===== src/rtl/pipe_ctrl_pkg.sv =====
// Shared types and constants for the 3-stage pipeline hazard controller.
package pipe_ctrl_pkg;

    typedef enum logic [0:0] {
        ST_RUN,
        ST_LOAD_STALL
    } state_e;

    localparam logic [1:0]  PC_SEL_PLUS4  = 2'd0;
    localparam logic [1:0]  PC_SEL_BRANCH = 2'd1;
    localparam logic [31:0] NOP_INSTR     = 32'h00000013;

endpackage


===== src/rtl/load_use_detect.sv =====
// Flags an instruction in F that reads the destination of a load sitting in DE.
module load_use_detect (
    input  logic       load_de,
    input  logic [4:0] rd_de,
    input  logic [4:0] rs1_f,
    input  logic [4:0] rs2_f,
    input  logic       rs1_used_f,
    input  logic       rs2_used_f,
    output logic       lu
);

    logic rs1_hit;
    logic rs2_hit;

    always_comb begin
        rs1_hit = rs1_used_f && (rs1_f == rd_de);
        rs2_hit = rs2_used_f && (rs2_f == rd_de);
        // x0 is hardwired zero, so a load into it can never be consumed.
        lu      = load_de && (rd_de != 5'd0) && (rs1_hit || rs2_hit);
    end

endmodule


===== src/rtl/pipe_hazard_ctrl.sv =====
// Stall/flush sequencer for the F -> DE -> MW pipeline.
// Define PIPE_HAZARD_CTRL_PERF_EN to add stall/flush performance counters.
module pipe_hazard_ctrl
    import pipe_ctrl_pkg::*;
#(
    parameter int unsigned LOAD_LAT = 1
) (
    input  logic        clk,
    input  logic        rst,
    input  logic        br_taken_de,
    input  logic        load_de,
    input  logic [4:0]  rd_de,
    input  logic [4:0]  rs1_f,
    input  logic [4:0]  rs2_f,
    input  logic        rs1_used_f,
    input  logic        rs2_used_f,
    input  logic        imem_valid,
    input  logic        dmem_req_mw,
    input  logic        dmem_ready,
`ifdef PIPE_HAZARD_CTRL_PERF_EN
    output logic [31:0] perf_stall_cyc,
    output logic [31:0] perf_flush_cnt,
`endif
    output logic        pc_en,
    output logic [1:0]  pc_sel,
    output logic        fde_en,
    output logic        fde_flush,
    output logic        demw_en
);

    localparam logic [2:0] LastCnt = 3'(LOAD_LAT - 1);

    state_e     state_q, state_d;
    logic [2:0] cnt_q, cnt_d;
    logic       lu;
    logic       freeze;
    logic       br_fire;

    load_use_detect u_load_use_detect (
        .load_de    (load_de),
        .rd_de      (rd_de),
        .rs1_f      (rs1_f),
        .rs2_f      (rs2_f),
        .rs1_used_f (rs1_used_f),
        .rs2_used_f (rs2_used_f),
        .lu         (lu)
    );

    always_comb begin
        state_d   = state_q;
        cnt_d     = cnt_q;
        pc_en     = 1'b1;
        pc_sel    = PC_SEL_PLUS4;
        fde_en    = 1'b1;
        fde_flush = 1'b0;
        demw_en   = 1'b1;
        br_fire   = 1'b0;
        freeze    = dmem_req_mw && !dmem_ready;

        if (rst) begin
            pc_en   = 1'b0;
            fde_en  = 1'b0;
            demw_en = 1'b0;
        end else if (freeze) begin
            // Hold everything; an in-flight load stall pauses rather than advancing.
            pc_en   = 1'b0;
            fde_en  = 1'b0;
            demw_en = 1'b0;
        end else if (br_taken_de) begin
            br_fire   = 1'b1;
            pc_sel    = PC_SEL_BRANCH;
            fde_flush = 1'b1;
            state_d   = ST_RUN;
            cnt_d     = 3'd0;
        end else if (state_q == ST_LOAD_STALL) begin
            pc_en     = 1'b0;
            fde_flush = 1'b1;
            if (cnt_q == LastCnt) begin
                state_d = ST_RUN;
                cnt_d   = 3'd0;
            end else begin
                cnt_d = cnt_q + 3'd1;
            end
        end else if (lu) begin
            pc_en     = 1'b0;
            fde_flush = 1'b1;
            if (LOAD_LAT > 1) begin
                state_d = ST_LOAD_STALL;
                cnt_d   = 3'd1;
            end
        end else if (!imem_valid) begin
            pc_en     = 1'b0;
            fde_flush = 1'b1;
        end
    end

    always_ff @(posedge clk) begin
        if (rst) begin
            state_q <= ST_RUN;
            cnt_q   <= 3'd0;
        end else begin
            state_q <= state_d;
            cnt_q   <= cnt_d;
        end
    end

`ifdef PIPE_HAZARD_CTRL_PERF_EN
    logic [31:0] stall_cyc_q, stall_cyc_d;
    logic [31:0] flush_cnt_q, flush_cnt_d;

    always_comb begin
        stall_cyc_d = stall_cyc_q + {31'd0, !pc_en};
        flush_cnt_d = flush_cnt_q + {31'd0, br_fire};
    end

    always_ff @(posedge clk) begin
        if (rst) begin
            stall_cyc_q <= 32'd0;
            flush_cnt_q <= 32'd0;
        end else begin
            stall_cyc_q <= stall_cyc_d;
            flush_cnt_q <= flush_cnt_d;
        end
    end

    assign perf_stall_cyc = stall_cyc_q;
    assign perf_flush_cnt = flush_cnt_q;
`endif

endmodule


===== config.mk =====
export PLATFORM = ihp-sg13g2
export DESIGN_NAME = pipe_hazard_ctrl
export DESIGN_NICKNAME = d
export VERILOG_FILES = /design/src/rtl/pipe_ctrl_pkg.sv /design/src/rtl/load_use_detect.sv /design/src/rtl/pipe_hazard_ctrl.sv
export SDC_FILE = /design/constraint.sdc
export NUM_CORES = 1
export LEC_CHECK = 0
export BUFFER_PORTS_ARGS = -buffer_cell sg13g2_buf_2
export CAP_MARGIN = 25
export CORE_AREA = 20 20 83 86
export CTS_CLUSTER_SIZE = 8
export DETAILED_ROUTE_END_ITERATION = 16
export DIE_AREA = 0 0 103 106
export PLACE_DENSITY = 0.52
export SLEW_MARGIN = 30
export SYNTH_ARGS = -nofsm -noshare
export SYNTH_HDL_FRONTEND = slang
export SYNTH_SLANG_ARGS = --single-unit

===== constraint.sdc =====
create_clock -name clk -period 0.95 [get_ports clk]
set_clock_uncertainty 0.15 [all_clocks]
set_input_delay 0.1425 -clock clk [delete_from_list [all_inputs] [get_ports clk]]
set_output_delay 0.1425 -clock clk [all_outputs]
set_load 0.01 [all_outputs]

==> impl_metrics.json, run 1 <==
{
  "grt_util_metal3_pct": 4.11,
  "yosys.cell_types.count": 21,
  "fin_util_pct": 32.5,
  "nets": 124,
  "globalRoutemetal2Util_pct": 9.20,
  "slew_headroom_pct": 94.1,
  "final_max_slew_viol_count": 0,
  "synthMuxAreaShare_pct": 0,
  "cts_root_buf": "buf_2",
  "seqPwrFrac_pct": 49.4,
  "fin_ws_ns": -0.273,
  "dp_hpwl_mm": 1.88,
  "drt_iter0_drc": 22,
  "seq_area_frac_synth_pct": 26.4,
  "fin_crit_sh_pct": 129,
  "grt.busiest_layer": "Metal2",
  "antenna_found_initial": 0,
  "worst-path-stages": 7,
  "worst_slew_pin_slew_ns": 0.148,
  "ios": 30,
  "synth_comb_area_leader": "simple AND/OR/NAND/NOR gates",
  "r2r-start": "state_q",
  "drt-pass1-iter-count": 4,
  "worstSetupPathType": "in2out",
  "core_sq_um": 3770,
  "diodes": 0,
  "drtAntennaViolNets": 0,
  "reg2reg_depth": 5,
  "swShare_pct": 20.5,
  "syn_inst": 56,
  "slowest_delay_ns": 0.16,
  "p_int_uw": 368,
  "finalHoldViolations": 0,
  "vdd_drop_max_mv": 3.44,
  "grt_max_degree": 9,
  "grtUsageTotal_pct": 3.13,
  "crit_required_ns": 0.66,
  "syn_to_final_growth_pct": 65.0,
  "cp_common_cell": "nor4_2",
  "cts_buffers": 3,
  "rows": 16,
  "grt_first_pass_wirelength_mm": 3.49,
  "grt_pass1_vias": 537,
  "h-tree-depth": 1,
  "power_leakage_uw": 0.165,
  "start_util_pct": 19.7,
  "crit_start": "rs2_f[1]",
  "endpoint": "pc_en",
  "place.gp.congestion": 0.482,
  "pwr_density_cell_nw_per_um2": 378,
  "cts_tree": "done",
  "drc": 0,
  "max_cap_violations": 0,
  "synthXorXnorAreaFrac_pct": 19.6,
  "rr_endpoint": "cnt_q[2]",
  "tap-cell-count": 0,
  "synth_area_sq_um": 742,
  "path_buf_inv": 2,
  "routedWlPerCell_um": 23.5,
  "setup-tns-final_ns": -0.542,
  "synth_compound_area_share_pct": 14.9,
  "worst_setup_path_start_kind": "input port",
  "cts_buffer_depth": 2,
  "cp_cell_sequence": "buf_16, xor2_1, nor4_2, a22oi_1, nor3_1, nor4_2, buf_2",
  "rsz0062_at_grt": "true",
  "clk_pin_slew_ns": 0.03,
  "hold_class": "in2reg",
  "reg2reg_slack_ns": 0.06,
  "ys_ff_latch": 4,
  "cp_top_family": "simple AND/OR/NAND/NOR gates",
  "die-height_um": 106,
  "avgViaCountPerCell": 5.12,
  "critPathSlowestCell": "nor4_2",
  "critPathMaxFanout": 2,
  "routed_wl_mm": 2.30,
  "clock_sinks": 4,
  "finalPower_uw": 463,
  "cts_hold_buffers": 0,
  "drive_gt1_share_pct": 42.9,
  "arrival_ns": 0.93,
  "grt-ovfl-total": 0,
  "finalInstanceArea_sq_um": 1220,
  "portBuffers": 28,
  "die_w_um": 103,
  "synth-simple-area-share_pct": 34.5,
  "synth-warning-count": 1,
  "avgSynthCellArea_sq_um": 13.3,
  "power_switching_uw": 95.0,
  "failed_checks": "negative setup slack",
  "die_area_sq_um": 10900,
  "placed_cell_area_sq_um": 1080,
  "min_period_ns": 1.22,
  "clk_latency_ns": 0.13,
  "pwr-share-clk_pct": 21.4,
  "combPwrFrac_pct": 29.2,
  "drv_fanout": 0,
  "finalSetupViolations": 2,
  "outcome": "finished with violations",
  "max_freq_ghz": 0.818,
  "metal4_usage_pct": 0,
  "cp-end-kind": "output port",
  "vias": 502,
  "hp-start": "dmem_ready"
}
-- stage by stage --
step	setup slack, ns	hold slack, ns	instances
3_5_place_dp	-0.261	0.142	94
6_report	-0.273	0.129	98
4_1_cts	-0.254	0.124	97
5_1_grt	-0.349	0.152	98
3_3_place_gp	-0.253	0.141	94
2_1_floorplan	-0.0545	0.0452	59
-- worst min-delay path: stages --
cell	delay (ns)
buf_2	0.06
nand2b_1	0.10
a21oi_1	0.07
-- timing repair --
item                       CTS  global route
setup endpoints to repair    5             4
pin swaps                    6             4
gates resized for setup      6             7
setup buffers                0             1
-- synthesized netlist by cell type --
cell type  count  area [sq um]
nor3_1         2          18.1
and2_1         4          36.3
xor2_1         8           116
buf_1          2          14.5
nand3b_1       1          12.7
nand2_1        2          14.5
nor4_1         3          32.7
or4_1          1          14.5
nor4_2         2          43.5
o21ai_1        5          45.4
tiehi          1          7.26
a21oi_1        6          54.4
xnor2_1        2          29.0
inv_1          1          5.44
or2_1          1          9.07
nor2b_1        1          9.07
a22oi_1        1          10.8
tielo          1          7.26
nand2b_1       4          36.3
nor2_1         4          29.0
dfrbpq_1       4           196
-- power by group through the flow --
stage	Clock (uW)	Sequential [uW]	Combinational, uW
6_report	99.2	228	135
2_1_floorplan	0	230	50.2
3_3_place_gp	0	230	113
3_5_place_dp	0	230	114
5_1_grt	113	228	150
4_1_cts	101	228	130
-- layout make-up --
cell class / instances / area [sq um]
sequential: 4 / 200
clock buffer: 3 / 27.2
multi-input combinational: 47 / 550
fill: 268 / 2550
tie: 5 / 36.3
timing repair buffer: 38 / 406
inverter: 1 / 5.44
-- state kept, by name, summed over array words and instances (netlist names) --
name	count
cnt_q	3
state_q	1
-- worst min path at each step --
stage	to	cells after the start
floorplan	cnt_q[1]	1
detailed placement	state_q	2
CTS	state_q	3
global route	cnt_q[1]	4
global placement	state_q	2
finish	state_q	3
-- per-layer routing --
| layer | routed length [um] | share of wire [%] | vias up |
|---|---|---|---|
| Metal3 | 808 | 35 | 4 |
| Metal2 | 1490 | 65 | 223 |
| Metal1 | - | - | 275 |
| Metal5 | 0 | 0 | - |
| Metal4 | 6 | 0.26 | 0 |
-- cell families after synthesis --
kind of cell / count (synthesis)
and+or+nand+nor: 25
AOI/OAI and AO/OA: 12
xor gates and xnor gates: 10
other: 2
buffers and inverters: 3
DFF: 4
-- cells in the final DEF (no fill, tap or decap) --
master and n:
buf_2 27, buf_1 10, xor2_1 8, a21oi_1 6, o21ai_1 5, nor4_2 4, nand2b_1 4, tiehi 4
and2_1 3, buf_8 3, nor2_2 2, xnor2_1 2, nor3_1 2, nor2_1 2, dfrbpq_2 2, dfrbpq_1 2
nor2b_2 1, a22oi_1 1, or4_1 1, inv_1 1, nand2_1 1, or2_1 1, and2_2 1, nand2_2 1
nand3b_1 1, nor4_1 1, tielo 1, buf_16 1
Power figures use the tool's default switching activity.
==> run 2: changes to the inputs <==
PLACE_DENSITY = 0.5   (was 0.52)
clock period = 1.2 ns   (was 0.95 ns; I/O delays follow)
==> run 2 against run 1 <==
The run still ends with negative setup slack unresolved. Power down 20%. Sequential share of layout area up 0.14 points. Global-route usage down 0.23 points. Routed wire length down 5.9%. Cell area down 2.7%. Largest cell class unchanged.
==> impl_metrics.json, run 2 (synthesized netlist as in run 1, its figures left out) <==
{
  "fin_ws_ns": -0.0264,
  "drv_fanout": 0,
  "grt_first_pass_wirelength_mm": 3.23,
  "arrival_ns": 0.90,
  "cts_buffer_depth": 2,
  "die_area_sq_um": 10900,
  "grt_max_degree": 8,
  "cp_cell_sequence": "buf_16, xor2_1, nor4_2, a22oi_1, nor3_1, nor4_2, buf_2",
  "fin_crit_sh_pct": 102,
  "cp-end-kind": "output port",
  "hold_end": "cnt_q[1]",
  "finalInstanceArea_sq_um": 1190,
  "max_freq_ghz": 0.815,
  "seqCellArea_sq_um": 196,
  "h-tree-depth": 1,
  "diodes": 0,
  "drive_gt1_share_pct": 37.0,
  "hold_class": "in2reg",
  "cts_hold_buffers": 0,
  "clk_pin_slew_ns": 0.03,
  "nets": 118,
  "critPathSlowestCell": "nor3_1",
  "largest-register": "cnt_q",
  "multi_input_area_sq_um": 523,
  "failed_checks": "negative setup slack",
  "fill_cells": 261,
  "die_w_um": 103,
  "clock_sinks": 4,
  "final_max_slew_viol_count": 0,
  "die-height_um": 106,
  "finalSetupViolations": 2,
  "final_common_cell": "buf_2",
  "core_sq_um": 3770,
  "grt_pass1_vias": 457,
  "drt_iter0_drc": 16,
  "vias": 477,
  "rsz0062_at_grt": "true",
  "layout.cells.non_filler": 92,
  "rr_endpoint": "cnt_q[2]",
  "worst_setup_path_start_kind": "input port",
  "reg2reg_slack_ns": 0.23,
  "place_inst": 89,
  "largest_reg_flops": 3,
  "grtUsageTotal_pct": 2.90,
  "critPathMaxFanout": 2,
  "drt-pass1-iter-count": 3,
  "vdd_drop_max_mv": 1.64,
  "crit_required_ns": 0.87,
  "final_cell_mix": "buf_2, xor2_1, a21oi_1, o21ai_1",
  "cts_buffers": 3,
  "portBuffers": 28,
  "cp_common_cell": "nor4_2",
  "cts_tree": "done",
  "ios": 30,
  "slowest_delay_ns": 0.15,
  "place.gp.congestion": 0.573,
  "reg2reg_depth": 5,
  "reg.largest.list": "cnt_q x3, state_q x1",
  "dp_hpwl_mm": 1.75,
  "power_leakage_uw": 0.168,
  "rows": 16,
  "worst_slew_pin_slew_ns": 0.176,
  "outcome": "finished with violations",
  "min_path_cells": 2,
  "grt-ovfl-total": 0,
  "placed_cell_area_sq_um": 1030,
  "antenna_found_initial": 0,
  "routed_wl_mm": 2.17,
  "worstSetupPathType": "in2out",
  "drtAntennaViolNets": 0,
  "syn_to_final_growth_pct": 60.6,
  "drc": 0,
  "cts_setup_buffers": 0,
  "clk_latency_ns": 0.14,
  "pwr_density_cell_nw_per_um2": 311,
  "min_period_ns": 1.23,
  "cts_root_buf": "buf_2",
  "slew_headroom_pct": 93.0,
  "hp-start": "rst",
  "routedWlPerCell_um": 23.6,
  "avgViaCountPerCell": 5.18,
  "max_cap_violations": 0,
  "finalHoldViolations": 0,
  "tap-cell-count": 0,
  "start_util_pct": 19.7,
  "r2r-start": "state_q"
}
## run 2: metrics by stage
step                setup TNS [ns]  hold WS, ns  worst slack (ns)  util [%]  power, uW
detailed placement          -0.134        0.142           -0.0856      27.4        268
global route                -0.197       0.0587            -0.103      31.6        394
global placement            -0.133        0.149           -0.0912      27.4        268
CTS                        -0.0525       0.0550           -0.0339      31.2        370
finish                     -0.0519       0.0614           -0.0264      31.6        371
floorplan                        0       0.0827             0.120         -        221
## run 2: how the worst max path moves through the flow
stage / startpoint / end / slack [ns] / cells past startpoint
3_5_place_dp: rd_de[0] / fde_flush / -0.09 / 7
3_3_place_gp: rd_de[0] / fde_flush / -0.09 / 7
6_report: rs2_f[1] / pc_en / -0.03 / 7
4_1_cts: rs2_f[1] / fde_flush / -0.03 / 7
2_1_floorplan: rd_de[0] / fde_flush / 0.12 / 5
5_1_grt: rd_de[3] / fde_flush / -0.10 / 7
## run 2: repair_timing
item / in CTS / in global routing
pin swaps: 12 / 2
gates resized for setup: 7 / 2
endpoints found under the setup margin: 2 / 2
## run 2: worst max-delay path, delay by kind of cell
| kind | cells | cell delay [ns] |
|---|---|---|
| AND/OR/NAND/NOR | 3 | 0.35 |
| AO/OA/AOI/OAI | 1 | 0.11 |
| buffers and inverters | 2 | 0.16 |
| XOR/XNOR | 1 | 0.11 |
## run 2: per-layer routing
layer | global-route usage (%) | up-vias | wire (um)
Metal1 | - | 263 | -
Metal2 | 6.94 | 212 | 1070
Metal3 | 4.94 | 2 | 1100
Metal4 | 0 | 0 | 2
Metal5 | 0 | - | 0
## run 2: area by class of cell
type | count | share of cell area [%]
tie | 5 | 3.04
multi-input combinational | 47 | 43.8
timing repair buffer | 32 | 33.9
inverter | 1 | 0.457
clock buffer | 3 | 2.28
sequential | 4 | 16.4
## run 2: power breakdown
| group | switching, uW | total [uW] | internal (uW) |
|---|---|---|---|
| sequential | 0 | 180 | 180 |
| clock | 34.9 | 83.8 | 48.7 |
| combinational | 41.7 | 106 | 64.6 |
| total | 76.6 | 371 | 294 |
